## src/rtl/score_keeper_pkg.sv

```systemverilog
// Shared constants for the game-score producer: FSM state encodings and bus widths.
package score_keeper_pkg;

    localparam int unsigned SCORE_W = 14;
    localparam int unsigned BCD_W   = 16;

    localparam logic [1:0] S_IDLE = 2'd0;
    localparam logic [1:0] S_RUN  = 2'd1;
    localparam logic [1:0] S_OVER = 2'd2;

endpackage

```

## src/rtl/score_keeper_bcd.sv

```systemverilog
// 4-digit BCD incrementer; clr has priority over inc.
module bcd_counter4
    import score_keeper_pkg::*;
(
    input  logic             clk,
    input  logic             rst_n,
    input  logic             inc_i,
    input  logic             clr_i,
    output logic [BCD_W-1:0] bcd_o
);

    logic [BCD_W-1:0] bcd_q, bcd_d;
    logic             carry;

    // Ripple the +1 through the digits; a digit at 9 rolls to 0 and passes the carry on.
    always_comb begin
        bcd_d = bcd_q;
        carry = inc_i;
        for (int unsigned i = 0; i < 4; i++) begin
            if (carry) begin
                if (bcd_q[i*4 +: 4] == 4'd9) begin
                    bcd_d[i*4 +: 4] = 4'd0;
                end else begin
                    bcd_d[i*4 +: 4] = bcd_q[i*4 +: 4] + 4'd1;
                    carry           = 1'b0;
                end
            end
        end
        if (clr_i) begin
            bcd_d = '0;
        end
    end

    always_ff @(posedge clk or negedge rst_n) begin
        if (!rst_n) begin
            bcd_q <= '0;
        end else begin
            bcd_q <= bcd_d;
        end
    end

    assign bcd_o = bcd_q;

endmodule

```

## src/rtl/score_keeper.sv

```systemverilog
// Game-state FSM and score producer: tick prescaler, saturating score, BCD copy,
// day/night request and milestone pulse, all driven from wrap counters instead of division.
module score_keeper
    import score_keeper_pkg::*;
#(
    parameter int unsigned TICK_CYCLES = 4_000_000,
    parameter int unsigned SCORE_MAX   = 9999,
    parameter int unsigned DARK_PERIOD = 700,
    parameter int unsigned DARK_LEN    = 150,
    parameter int unsigned MILE_STEP   = 100
) (
    input  logic               clk,
    input  logic               rst_n,
    input  logic               start,
    input  logic               collide,
    output logic [SCORE_W-1:0] game_score,
    output logic [BCD_W-1:0]   score_bcd,
    output logic               running,
    output logic               game_over,
    output logic               dark_req,
    output logic               milestone
);

    localparam int unsigned PRESC_W = (TICK_CYCLES > 1) ? $clog2(TICK_CYCLES) : 1;
    localparam int unsigned DARKP_W = (DARK_PERIOD > 1) ? $clog2(DARK_PERIOD) : 1;
    localparam int unsigned MILE_W  = (MILE_STEP > 1) ? $clog2(MILE_STEP) : 1;
    localparam int unsigned DCNT_W  = $clog2(DARK_LEN + 1);

    localparam logic [PRESC_W-1:0] PRESC_LAST = PRESC_W'(TICK_CYCLES - 1);
    localparam logic [DARKP_W-1:0] DARK_LAST  = DARKP_W'(DARK_PERIOD - 1);
    localparam logic [MILE_W-1:0]  MILE_LAST  = MILE_W'(MILE_STEP - 1);
    localparam logic [DCNT_W-1:0]  DARK_LOAD  = DCNT_W'(DARK_LEN);
    localparam logic [DCNT_W-1:0]  DARK_ONE   = DCNT_W'(1);
    localparam logic [SCORE_W-1:0] SCORE_LAST = SCORE_W'(SCORE_MAX);

    logic [1:0]         state_q, state_d;
    logic [PRESC_W-1:0] presc_q, presc_d;
    logic [SCORE_W-1:0] score_q, score_d;
    logic [DARKP_W-1:0] mod_dark_q, mod_dark_d;
    logic [MILE_W-1:0]  mod_mile_q, mod_mile_d;
    logic [DCNT_W-1:0]  dark_cnt_q, dark_cnt_d;
    logic               dark_q, dark_d;
    logic               mile_q, mile_d;

    logic start_run;
    logic advance;
    logic tick;

    always_comb begin
        start_run = start && (state_q != S_RUN);
        advance   = (state_q == S_RUN) && !collide && (score_q != SCORE_LAST);
        tick      = advance && (presc_q == PRESC_LAST);
    end

    always_comb begin
        state_d = state_q;
        case (state_q)
            S_IDLE:  if (start)   state_d = S_RUN;
            S_RUN:   if (collide) state_d = S_OVER;
            S_OVER:  if (start)   state_d = S_RUN;
            default: state_d = S_IDLE;
        endcase
    end

    // Everything below is frozen outside RUN, on a collide cycle and once the score saturates.
    always_comb begin
        presc_d    = presc_q;
        score_d    = score_q;
        mod_dark_d = mod_dark_q;
        mod_mile_d = mod_mile_q;
        dark_cnt_d = dark_cnt_q;
        dark_d     = dark_q;
        mile_d     = 1'b0;
        if (start_run) begin
            presc_d    = '0;
            score_d    = '0;
            mod_dark_d = '0;
            mod_mile_d = '0;
            dark_cnt_d = '0;
            dark_d     = 1'b0;
        end else if (advance) begin
            presc_d = tick ? '0 : presc_q + 1'b1;
            if (tick) begin
                score_d = score_q + 1'b1;
                if (mod_mile_q == MILE_LAST) begin
                    mod_mile_d = '0;
                    mile_d     = 1'b1;
                end else begin
                    mod_mile_d = mod_mile_q + 1'b1;
                end
                if (mod_dark_q == DARK_LAST) begin
                    mod_dark_d = '0;
                    dark_d     = 1'b1;
                    dark_cnt_d = DARK_LOAD;
                end else begin
                    mod_dark_d = mod_dark_q + 1'b1;
                    if (dark_q) begin
                        dark_cnt_d = dark_cnt_q - 1'b1;
                        if (dark_cnt_q == DARK_ONE) begin
                            dark_d = 1'b0;
                        end
                    end
                end
            end
        end
    end

    always_ff @(posedge clk or negedge rst_n) begin
        if (!rst_n) begin
            state_q    <= S_IDLE;
            presc_q    <= '0;
            score_q    <= '0;
            mod_dark_q <= '0;
            mod_mile_q <= '0;
            dark_cnt_q <= '0;
            dark_q     <= 1'b0;
            mile_q     <= 1'b0;
        end else begin
            state_q    <= state_d;
            presc_q    <= presc_d;
            score_q    <= score_d;
            mod_dark_q <= mod_dark_d;
            mod_mile_q <= mod_mile_d;
            dark_cnt_q <= dark_cnt_d;
            dark_q     <= dark_d;
            mile_q     <= mile_d;
        end
    end

    bcd_counter4 u_bcd (
        .clk   (clk),
        .rst_n (rst_n),
        .inc_i (tick),
        .clr_i (start_run),
        .bcd_o (score_bcd)
    );

    assign game_score = score_q;
    assign running    = (state_q == S_RUN);
    assign game_over  = (state_q == S_OVER);
    assign dark_req   = dark_q;
    assign milestone  = mile_q;

    // Dark phases must not overlap.
    a_dark_len : assert property (@(posedge clk) disable iff (!rst_n) (DARK_LEN < DARK_PERIOD));

endmodule
```

## config.mk

```make
export PLATFORM = ihp-sg13g2
export DESIGN_NAME = score_keeper
export DESIGN_NICKNAME = d
export VERILOG_FILES = /design/src/rtl/score_keeper_pkg.sv /design/src/rtl/score_keeper_bcd.sv /design/src/rtl/score_keeper.sv
export SDC_FILE = /design/constraint.sdc
export NUM_CORES = 1
export LEC_CHECK = 0
export BUFFER_PORTS_ARGS = -buffer_cell sg13g2_buf_2
export CORE_MARGIN = 24
export CORE_UTILIZATION = 50
export DETAILED_ROUTE_END_ITERATION = 12
export GPL_TIMING_DRIVEN = 0
export HOLD_SLACK_MARGIN = 0.02
export PLACE_DENSITY = 0.75
export RECOVER_POWER = 25
export SLEW_MARGIN = 0
export SYNTH_ARGS = -nofsm -noshare
export SYNTH_HDL_FRONTEND = slang
export SYNTH_SLANG_ARGS = --single-unit
```

## constraint.sdc

```tcl
create_clock -name clk -period 3.1 [get_ports clk]
set_input_delay 0.31 -clock clk [delete_from_list [all_inputs] [get_ports clk]]
set_output_delay 0.31 -clock clk [all_outputs]
set_load 0.03 [all_outputs]
```

==> results of run 1 <==
[power groups by stage]
stage | clock network [mW] | registers (mW) | logic (mW)
global placement | 0 | 1.46 | 0.112
finish | 0.699 | 1.44 | 0.125
CTS | 0.705 | 1.44 | 0.129
floorplan | 0 | 1.45 | 0.0659
global route | 0.745 | 1.44 | 0.140
detailed placement | 0 | 1.45 | 0.128
[kinds of logic (layout without fill, tap and decap cells)]
logic type | count (synthesis) | after routing | synth area share
simple gates | 249 | 249 | 0.285
flops | 81 | 81 | 0.473
compound gates | 76 | 76 | 0.0889
buf+inv | 65 | 165 | 0.0733
xor+xnor | 40 | 40 | 0.0692
mux | 5 | 5 | 0.0108
[worst max-delay path by stage]
stage                     endpoint  slack, ns  cells after the start
global route        u_bcd.bcd_o[9]       0.97                     10
finish              u_bcd.bcd_o[9]       1.14                      9
detailed placement  u_bcd.bcd_o[9]       1.15                      9
floorplan           u_bcd.bcd_o[8]       1.67                      9
CTS                 u_bcd.bcd_o[9]       1.14                      9
global placement    u_bcd.bcd_o[9]       1.45                      8
[cell usage after synthesis, types with 7 or more instances]
| library cell | number |
|---|---|
| sg13g2_inv_1 | 29 |
| sg13g2_nor4_1 | 7 |
| sg13g2_o21ai_1 | 27 |
| sg13g2_nor2b_1 | 11 |
| sg13g2_dfrbpq_1 | 81 |
| sg13g2_xor2_1 | 21 |
| sg13g2_and2_1 | 19 |
| sg13g2_a21oi_1 | 36 |
| sg13g2_buf_1 | 17 |
| sg13g2_nand2_1 | 25 |
| sg13g2_nand4_1 | 26 |
| sg13g2_xnor2_1 | 19 |
| sg13g2_and4_1 | 10 |
| sg13g2_nor2_1 | 60 |
| sg13g2_nand3_1 | 34 |
| sg13g2_nor3_1 | 17 |
[flip-flops by register name (all words and copies together), names as in the netlist]
signal       count
state_q          2
dark_req         1
milestone        1
presc_q         22
dark_cnt_q       8
u_bcd.bcd_o     16
mod_mile_q       7
mod_dark_q      10
game_score      14
[placed cells by master, fill, tap and decap left out]
| cell type | instances |
|---|---|
| sg13g2_a21o_1 | 4 |
| sg13g2_a21oi_1 | 36 |
| sg13g2_a21oi_2 | 2 |
| sg13g2_a221oi_1 | 5 |
| sg13g2_a22oi_1 | 2 |
| sg13g2_and2_1 | 19 |
| sg13g2_and3_1 | 6 |
| sg13g2_and4_1 | 10 |
| sg13g2_buf_1 | 48 |
| sg13g2_buf_16 | 2 |
| sg13g2_buf_2 | 43 |
| sg13g2_buf_4 | 7 |
| sg13g2_buf_8 | 20 |
| sg13g2_dfrbpq_1 | 81 |
| sg13g2_inv_1 | 45 |
| sg13g2_mux2_1 | 5 |
| sg13g2_nand2_1 | 25 |
| sg13g2_nand2_2 | 1 |
| sg13g2_nand2b_1 | 7 |
| sg13g2_nand3_1 | 34 |
| sg13g2_nand3b_1 | 5 |
| sg13g2_nand4_1 | 26 |
| sg13g2_nor2_1 | 60 |
| sg13g2_nor2_2 | 1 |
| sg13g2_nor2b_1 | 11 |
| sg13g2_nor2b_2 | 2 |
| sg13g2_nor3_1 | 17 |
| sg13g2_nor3_2 | 1 |
| sg13g2_nor4_1 | 7 |
| sg13g2_nor4_2 | 6 |
| sg13g2_o21ai_1 | 27 |
| sg13g2_or2_1 | 5 |
| sg13g2_or3_1 | 2 |
| sg13g2_or4_1 | 4 |
| sg13g2_xnor2_1 | 19 |
| sg13g2_xor2_1 | 21 |
[metal layers]
layer,GRT usage,wire length (µm)
Metal5,0,0
Metal4,0,820
Metal3,0.115,7270
Metal2,0.189,8450
[layout make-up]
type / count / share of cell area
sequential: 81 / 0.421
multi-input combinational: 370 / 0.404
timing repair buffer: 68 / 0.0595
buffer: 35 / 0.0478
clock buffer: 17 / 0.0416
inverter: 30 / 0.0173
clock inverter: 15 / 0.00867
[worst reg2reg max path, stage by stage (launching register included)]
cell and delay (ns):
sg13g2_dfrbpq_1 0.23, sg13g2_nor2b_2 0.12, sg13g2_nand4_1 0.28, sg13g2_or2_1 0.18, sg13g2_buf_4 0.09, sg13g2_nor3_2 0.30
sg13g2_buf_8 0.17, sg13g2_buf_1 0.21, sg13g2_nand4_1 0.16, sg13g2_a21oi_1 0.08
==> flow_metrics.tcl, run 1 <==
set metrics [dict create \
    leakagePower_nw 463 \
    ant_nets 0 \
    syn-cell-area_um2 8390 \
    grt_first_pass_wirelength_um 26700 \
    timing.critical_path.from_type "register" \
    placer_s_final_routability_congestion_estimate 0.498 \
    post_detailed_route_via_to_cell_ratio 6.57 \
    rows 33 \
    worst_r2r_startpoint "presc_q[11]" \
    layout.nets 607 \
    cts_hold_buf 0 \
    port_buf_inserts 37 \
    area_overhead_vs_synth_pct 12.2 \
    wl_um 16500 \
    timing.final.setup_violations 0 \
    postSynthNetCount 520 \
    postCtsSetupRepairBufs 0 \
    antennaDiodeCount 0 \
    placement.setup.worst_slack_ns 1.15 \
    rr_endpoint "u_bcd.bcd_o[9]" \
    p_int_mw 1.87 \
    multi_input_area_um2 3800 \
    synthesis.yosys.warnings 1 \
    post-route-cell-area_um2 9410 \
    core_area_um2 16100 \
    power.share.sequential 0.636 \
    synth_cell_types 38 \
    worstHoldPathCells 2 \
    worst_skew_pair.late_latency_ns 0.34 \
    layout_worst_path_cycle_share 0.632 \
    critical_path_required_ns 3.31 \
    maxCapViolations 0 \
    taps 0 \
    final.setup.worst_slack_ns 1.14 \
    overall_power_consumption_mw 2.26 \
    hold_viol 0 \
    fp.dieArea_um2 31500 \
    fin_setup_tns_ns 0 \
    synthTopCellsByArea "sg13g2_dfrbpq_1, sg13g2_nor2_1, sg13g2_a21oi_1" \
    post-route-util 0.585 \
    wire_length_per_cell_um 26.8 \
    worst_path_dominant_cell_family "simple AND/OR/NAND/NOR gates" \
    power.density_cell_area_nw_per_um2 240 \
    worstHoldPathType "primary input to register" \
    cts.reportedPaths.clkPinSlew_ns 0.04 \
    status "complete, but fails checks" \
    post_dp_cell_area_um2 8950 \
    synthCells 516 \
    tritoncts_num_sinks 81 \
    cell_at_the_root_of_the_clock_tree "sg13g2_buf_4" \
    ys_seq_area_frac 0.473 \
    worst-path-max-fanout 8 \
    ys.flop_type "sg13g2_dfrbpq_1" \
    post-route-drc-count 0 \
    pin_count_of_the_biggest_net_entering_global_routing 17 \
    critPathCaptureType "register" \
    dr.first_iter.drc_count 318 \
    start_util 0.521 \
    critical_path.slowest_cell "sg13g2_nor3_2" \
    grt_overflow 0 \
    timing.clock.skew_ns 0.00628 \
    final-seq-area_um2 3970 \
    worst_ir_drop_vdd_mv 4.31 \
    fin_cells 616 \
    htreeDepth 4 \
    fillCellCount 871 \
    switching_share_of_power 0.174 \
    postCtsResizedCells 0 \
    post_synth_top_area_share 0.473 \
    drv_fanout 1 \
    crit_chain "nor2b_2 > nand4_1 > or2_1 > buf_4 > nor3_2 > buf_8 > buf_1 > nand4_1 > a21oi_1" \
    cts_buffer_depth 2 \
    critPathMostFrequentCell "sg13g2_nand4_1" \
    place.detailed.instances 584 \
    layout_min_cycle_time_ns 1.96 \
    timing.reg2reg.worst_path_depth 9 \
    rrSetupSlack_ns 1.14 \
    antenna_found_initial 0 \
    hold_slack_ns 0.167 \
    first_global_vias 4062 \
    die_w_um 178 \
    grt_setup_unrepaired "false" \
    cp_max_stage_delay_ns 0.30 \
    switchingPower_mw 0.394 \
    die-height_um 178 \
    synthesis.area_per_instance_um2 16.3 \
    slew_violations 0 \
    place.detailed.hpwl_um 12700 \
    arrival_ns 2.16 \
    failed_checks "fanout limit" \
    worstSetupPathType "register to register" \
    max_freq_mhz 511 \
    worst_slew_margin_rel 0.837 \
    drt_first_pass_iters 4 \
    hold_path_end "presc_q[19]" \
    ys_ff_latch 81 \
    worst_pin_slew_ns 0.409 \
    clockPowerShare 0.309 \
    num_vias 4047 \
    cts_bufs_inserted 17 \
    worstSetupStartpoint "presc_q[11]" \
    fraction_of_layout_cells_with_a_size_suffix_above_1 0.138 \
    design.portCount 38 \
    cts_tree "built" \
    combPwrFrac 0.055 \
    hold_path.startpoint "start" \
    synth_area_leader_cell "sg13g2_dfrbpq_1" \
    critical_path_buf_inv_count 3 \
    track_usage 0.0739 \
]
(Power assumes the default switching activity.)
==> run 2: changes to the inputs <==
--- a/config.mk
+++ b/config.mk
@@ -11,7 +11,7 @@
 export DETAILED_ROUTE_END_ITERATION = 12
 export GPL_TIMING_DRIVEN = 0
 export HOLD_SLACK_MARGIN = 0.02
-export PLACE_DENSITY = 0.75
+export PLACE_DENSITY = 0.78
 export RECOVER_POWER = 25
 export SLEW_MARGIN = 0
 export SYNTH_ARGS = -nofsm -noshare
==> constraint.sdc (replaced) <==
create_clock -name clk -period 1.7 [get_ports clk]
set_input_delay 0.17 -clock clk [delete_from_list [all_inputs] [get_ports clk]]
set_output_delay 0.17 -clock clk [all_outputs]
set_load 0.03 [all_outputs]
==> flow_metrics.tcl, run 2 (same netlist as run 1, synthesis figures left out) <==
set metrics [dict create \
    cts.reportedPaths.clkPinSlew_ns 0.04 \
    hold_slack_ns 0.0683 \
    timing.critical_path.from_type "register" \
    max_freq_mhz 619 \
    fp.dieArea_um2 31500 \
    die_w_um 178 \
    layout_worst_path_cycle_share 0.950 \
    worst_ir_drop_vdd_mv 6.21 \
    start_util 0.521 \
    taps 0 \
    cell_at_the_root_of_the_clock_tree "sg13g2_buf_4" \
    pin_count_of_the_biggest_net_entering_global_routing 17 \
    final.setup.worst_slack_ns 0.0849 \
    port_buf_inserts 37 \
    slew_violations 0 \
    critical_path_required_ns 1.90 \
    antenna_found_initial 0 \
    post_dp_cell_area_um2 8950 \
    core_area_um2 16100 \
    track_usage 0.0745 \
    ant_nets 0 \
    worst_skew_pair.late_latency_ns 0.34 \
    leakagePower_nw 463 \
    largest_register_ffs 22 \
    wire_length_per_cell_um 27.2 \
    regMostFlops "presc_q" \
    worstSetupPathType "register to register" \
    tritoncts_num_sinks 81 \
    hold_viol 0 \
    grt_first_pass_wirelength_um 26700 \
    post_detailed_route_via_to_cell_ratio 6.58 \
    arrival_ns 1.82 \
    timing.clock.skew_ns 0.00565 \
    fin_setup_tns_ns 0 \
    rows 33 \
    post-route-cell-area_um2 9530 \
    maxCapViolations 0 \
    drt_first_pass_iters 4 \
    post-route-drc-count 0 \
    cts_tree "built" \
    grt_overflow 0 \
    place.detailed.instances 584 \
    multi_input_area_um2 3810 \
    htreeDepth 4 \
    cts_buffer_depth 2 \
    dr.first_iter.drc_count 294 \
    rrSetupSlack_ns 0.08 \
    antennaDiodeCount 0 \
    num_vias 4105 \
    post-route-util 0.592 \
    design.portCount 38 \
    worst_pin_slew_ns 0.346 \
    die-height_um 178 \
    layout_min_cycle_time_ns 1.62 \
    grt_setup_unrepaired "false" \
    final-seq-area_um2 3970 \
    status "complete, but fails checks" \
    overall_power_consumption_mw 4.13 \
    drv_fanout 1 \
    wl_um 17000 \
    fin_cells 624 \
    placement.setup.worst_slack_ns -0.310 \
    worst_slew_margin_rel 0.862 \
    critPathCaptureType "register" \
    fillCellCount 839 \
    worstHoldPathType "primary input to register" \
    fraction_of_layout_cells_with_a_size_suffix_above_1 0.162 \
    cts_bufs_inserted 17 \
    place.detailed.hpwl_um 12800 \
    timing.final.setup_violations 0 \
    placer_s_final_routability_congestion_estimate 0.495 \
    layout.nets 615 \
    mostFrequentLayoutCell "sg13g2_dfrbpq_1" \
    area_overhead_vs_synth_pct 13.6 \
    power.density_cell_area_nw_per_um2 433 \
    failed_checks "fanout limit" \
    first_global_vias 4078 \
    layout_common_cells "sg13g2_dfrbpq_1, sg13g2_nor2_1, sg13g2_buf_2, sg13g2_inv_1, sg13g2_buf_1" \
    worst-path-max-fanout 8 \
]
==> run 2: path summary, 6_finish.rpt <==
| kind | startpoint | endpoint | depth (start not counted) |
|---|---|---|---|
| worst min-delay path | collide | state_q[1] | 3 |
| max in group asynchronous | rst_n | mod_dark_q[7] | 5 |
| worst max register to register | game_score[0] | u_bcd.bcd_o[9] | 11 |
| worst max-delay path | game_score[0] | u_bcd.bcd_o[9] | 11 |
| min in group asynchronous | rst_n | presc_q[11] | 2 |
| worst min register to register | state_q[0] | state_q[0] | 1 |
==> run 2: critical path, stage by stage, from the launching register on <==
cell and delay [ns]:
sg13g2_dfrbpq_1 0.21, sg13g2_and4_1 0.11, sg13g2_buf_4 0.08, sg13g2_and2_1 0.07
sg13g2_buf_2 0.09, sg13g2_a21o_1 0.12, sg13g2_buf_4 0.10, sg13g2_nor3_2 0.17
sg13g2_buf_8 0.13, sg13g2_buf_2 0.16, sg13g2_nand4_1 0.14, sg13g2_a21oi_1 0.10
==> run 2: layout make-up <==
cell class	count	share of cell area
Sequential cell	81	0.416
Multi-Input combinational cell	370	0.400
Inverter	30	0.0173
Clock buffer	17	0.0411
Timing Repair Buffer	76	0.0689
Clock inverter	15	0.00857
Buffer	35	0.0478
==> run 2: timing repair <==
item / in CTS / in global routing
resized for setup: 2 / 14
endpoints found under the setup margin: 33 / 45
setup buffers: 6 / 1
endpoints found under the hold margin: 1 / 0
hold buffers: 1 / 0
pin swaps: 6 / 2
==> run 2: power breakdown <==
part / switching [mW] / internal [mW]
combinational: 0.165 / 0.0731
clock: 0.531 / 0.736
sequential: 0.0174 / 2.61
==> run 2: routing by layer <==
metal	track usage	routed length (µm)	vias to the layer above
Metal4	0	612	2
Metal3	0.115	7360	115
Metal2	0.192	8980	1937
Metal5	0	45	-
Metal1	-	-	2051
==> run 3: changes to the inputs <==
--- a/config.mk
+++ b/config.mk
@@ -7,11 +7,11 @@
 export LEC_CHECK = 0
 export BUFFER_PORTS_ARGS = -buffer_cell sg13g2_buf_2
 export CORE_MARGIN = 24
-export CORE_UTILIZATION = 50
+export CORE_UTILIZATION = 45
 export DETAILED_ROUTE_END_ITERATION = 12
 export GPL_TIMING_DRIVEN = 0
 export HOLD_SLACK_MARGIN = 0.02
-export PLACE_DENSITY = 0.78
+export PLACE_DENSITY = 0.71
 export RECOVER_POWER = 25
 export SLEW_MARGIN = 0
 export SYNTH_ARGS = -nofsm -noshare
==> flow_metrics.tcl, run 3 (same netlist as run 1, synthesis figures left out) <==
set metrics [dict create \
    status "complete, but fails checks" \
    failed_checks "fanout limit" \
    dr.first_iter.drc_count 177 \
    fraction_of_layout_cells_with_a_size_suffix_above_1 0.156 \
    hold_viol 0 \
    cell_at_the_root_of_the_clock_tree "sg13g2_buf_4" \
    die_w_um 185 \
    core_area_um2 18000 \
    worstSetupStartpoint "presc_q[8]" \
    critPathMostFrequentCell "sg13g2_nor4_2" \
    critical_path.slowest_cell "sg13g2_nor4_2" \
    switchingPower_mw 0.727 \
    post-route-util 0.530 \
    multi_input_area_um2 3820 \
    timing.final.setup_violations 0 \
    power.density_cell_area_nw_per_um2 433 \
    wire_length_per_cell_um 27.2 \
    placer_s_final_routability_congestion_estimate 0.478 \
    drt_first_pass_iters 4 \
    worstHoldPathType "primary input to register" \
    crit_path_end "u_bcd.bcd_o[8]" \
    cts_buffer_depth 2 \
    pin_count_of_the_biggest_net_entering_global_routing 17 \
    hold_slack_ns 0.0659 \
    design.portCount 38 \
    htreeDepth 4 \
    timing.reg2reg.worst_path_depth 8 \
    worst_ir_drop_vdd_mv 5.38 \
    cts_bufs_inserted 17 \
    switching_share_of_power 0.176 \
    rr_endpoint "u_bcd.bcd_o[8]" \
    wl_um 17000 \
    antennaDiodeCount 0 \
    cts_tree "built" \
    cp_max_stage_delay_ns 0.29 \
    slew_violations 0 \
    post_detailed_route_via_to_cell_ratio 6.44 \
    timing.critical_path.from_type "register" \
    highest_metal_layer_with_signal_wires "Metal4" \
    layout_worst_path_cycle_share 0.960 \
    largest_register_ffs 22 \
    critical_path_required_ns 1.92 \
    max_freq_mhz 613 \
    track_usage 0.0691 \
    amount_of_wire_on_metal3_after_detailed_routing_um 7330 \
    worst_pin_slew_ns 0.319 \
    combPwrFrac 0.058 \
    ant_nets 0 \
    grt_setup_unrepaired "true" \
    mostFrequentLayoutCell "sg13g2_dfrbpq_1" \
    timing.clock.skew_ns 0.00573 \
    critPathCaptureType "register" \
    taps 0 \
    wl_metal2_um 9070 \
    drv_fanout 1 \
    arrival_ns 1.85 \
    port_buf_inserts 37 \
    worst_r2r_startpoint "presc_q[8]" \
    worst-path-max-fanout 8 \
    fillCellCount 1034 \
    place.detailed.hpwl_um 13100 \
    layout.nets 618 \
    die-height_um 185 \
    tritoncts_num_sinks 81 \
    num_vias 4037 \
    worstSetupPathType "register to register" \
    layout_min_cycle_time_ns 1.63 \
    post-route-drc-count 0 \
    grt_first_pass_wirelength_um 26700 \
    first_global_vias 4056 \
    power.share.sequential 0.633 \
    final-seq-area_um2 3970 \
    rows 35 \
    fp.dieArea_um2 34100 \
    start_util 0.465 \
    worst_skew_pair.late_latency_ns 0.34 \
    rrSetupSlack_ns 0.07 \
    layout_common_cells "sg13g2_dfrbpq_1, sg13g2_nor2_1, sg13g2_buf_2, sg13g2_buf_1, sg13g2_inv_1" \
    area_overhead_vs_synth_pct 14.0 \
    antenna_found_initial 0 \
    clockPowerShare 0.309 \
    grt_overflow 0 \
    regMostFlops "presc_q" \
    crit_chain "buf_16 > nand2b_1 > nor4_2 > buf_1 > nand4_1 > nor4_2 > nand3_1 > mux2_1" \
    leakagePower_nw 573 \
    cts.reportedPaths.clkPinSlew_ns 0.04 \
    wl_metal4_um 631 \
    p_int_mw 3.42 \
    worst_slew_margin_rel 0.873 \
    maxCapViolations 0 \
]
## run 3: changes by cell type in the layout (fill, tap and decap cells not counted)
| cell | previous run | this run |
|---|---|---|
| sg13g2_buf_1 | 42 | 49 |
| sg13g2_nor4_2 | 6 | 7 |
| sg13g2_buf_2 | 54 | 50 |
| sg13g2_nor4_1 | 7 | 6 |
| sg13g2_buf_8 | 20 | 21 |
| sg13g2_buf_4 | 9 | 8 |
## run 3: cell type report
class	instances	area share
buffer	35	0.0476
timing repair buffer	79	0.0711
sequential	81	0.415
inverter	30	0.0173
multi-input combinational	370	0.400
clock inverter	15	0.00854
clock buffer	17	0.0410
## run 3: through the flow
| step | setup slack [ns] | instances | area, µm² | power, mW | setup TNS [ns] |
|---|---|---|---|---|---|
| 6_report | 0.0676 | 627 | 9570 | 4.14 | 0 |
| 3_3_place_gp | 0.0700 | 553 | 8720 | 2.86 | 0 |
| 2_1_floorplan | 0.269 | 516 | 8390 | 2.77 | 0 |
| 5_1_grt | -0.0319 | 627 | 9570 | 4.25 | -0.0319 |
| 4_1_cts | 0.00225 | 621 | 9470 | 4.15 | 0 |
| 3_5_place_dp | -0.228 | 584 | 8950 | 2.89 | -2.24 |
## run 3: worst max-delay path, delay by kind of cell (launching register included)
| kind | cells | cell delay [ns] |
|---|---|---|
| and+or+nand+nor | 5 | 0.93 |
| muxes | 1 | 0.17 |
| buffers and inverters | 2 | 0.21 |
| DFF | 1 | 0.20 |
## run 3: what timing repair did
| item | CTS | global route |
|---|---|---|
| setup endpoints to repair | 33 | 43 |
| pin swaps | 5 | 4 |
| setup buffers | 4 | 6 |
| hold endpoints to repair | 1 | 0 |
| hold buffers | 1 | 0 |
| gates resized for setup | 2 | 12 |
## run 3: how the worst min path moves through the flow
stage,slack (ns),cells past startpoint,end,from
detailed placement,0.30,1,state_q[0],state_q[0]
finish,0.07,3,state_q[1],collide
global placement,0.29,1,state_q[0],state_q[0]
floorplan,0.25,1,presc_q[19],start
global route,0.06,3,state_q[1],collide
CTS,0.05,3,state_q[1],collide
## run 3: metal layers
metal   vias up  track usage
Metal5        -            0
Metal3       98        0.106
Metal1     2055            -
Metal2     1884        0.173
Metal4        0      0.00490
## run 3: power by group through the flow
stage	registers (mW)	logic (mW)	clock network [mW]
global placement	2.65	0.207	0
finish	2.62	0.240	1.28
CTS	2.62	0.239	1.29
global route	2.62	0.262	1.37
floorplan	2.65	0.120	0
detailed placement	2.65	0.236	0
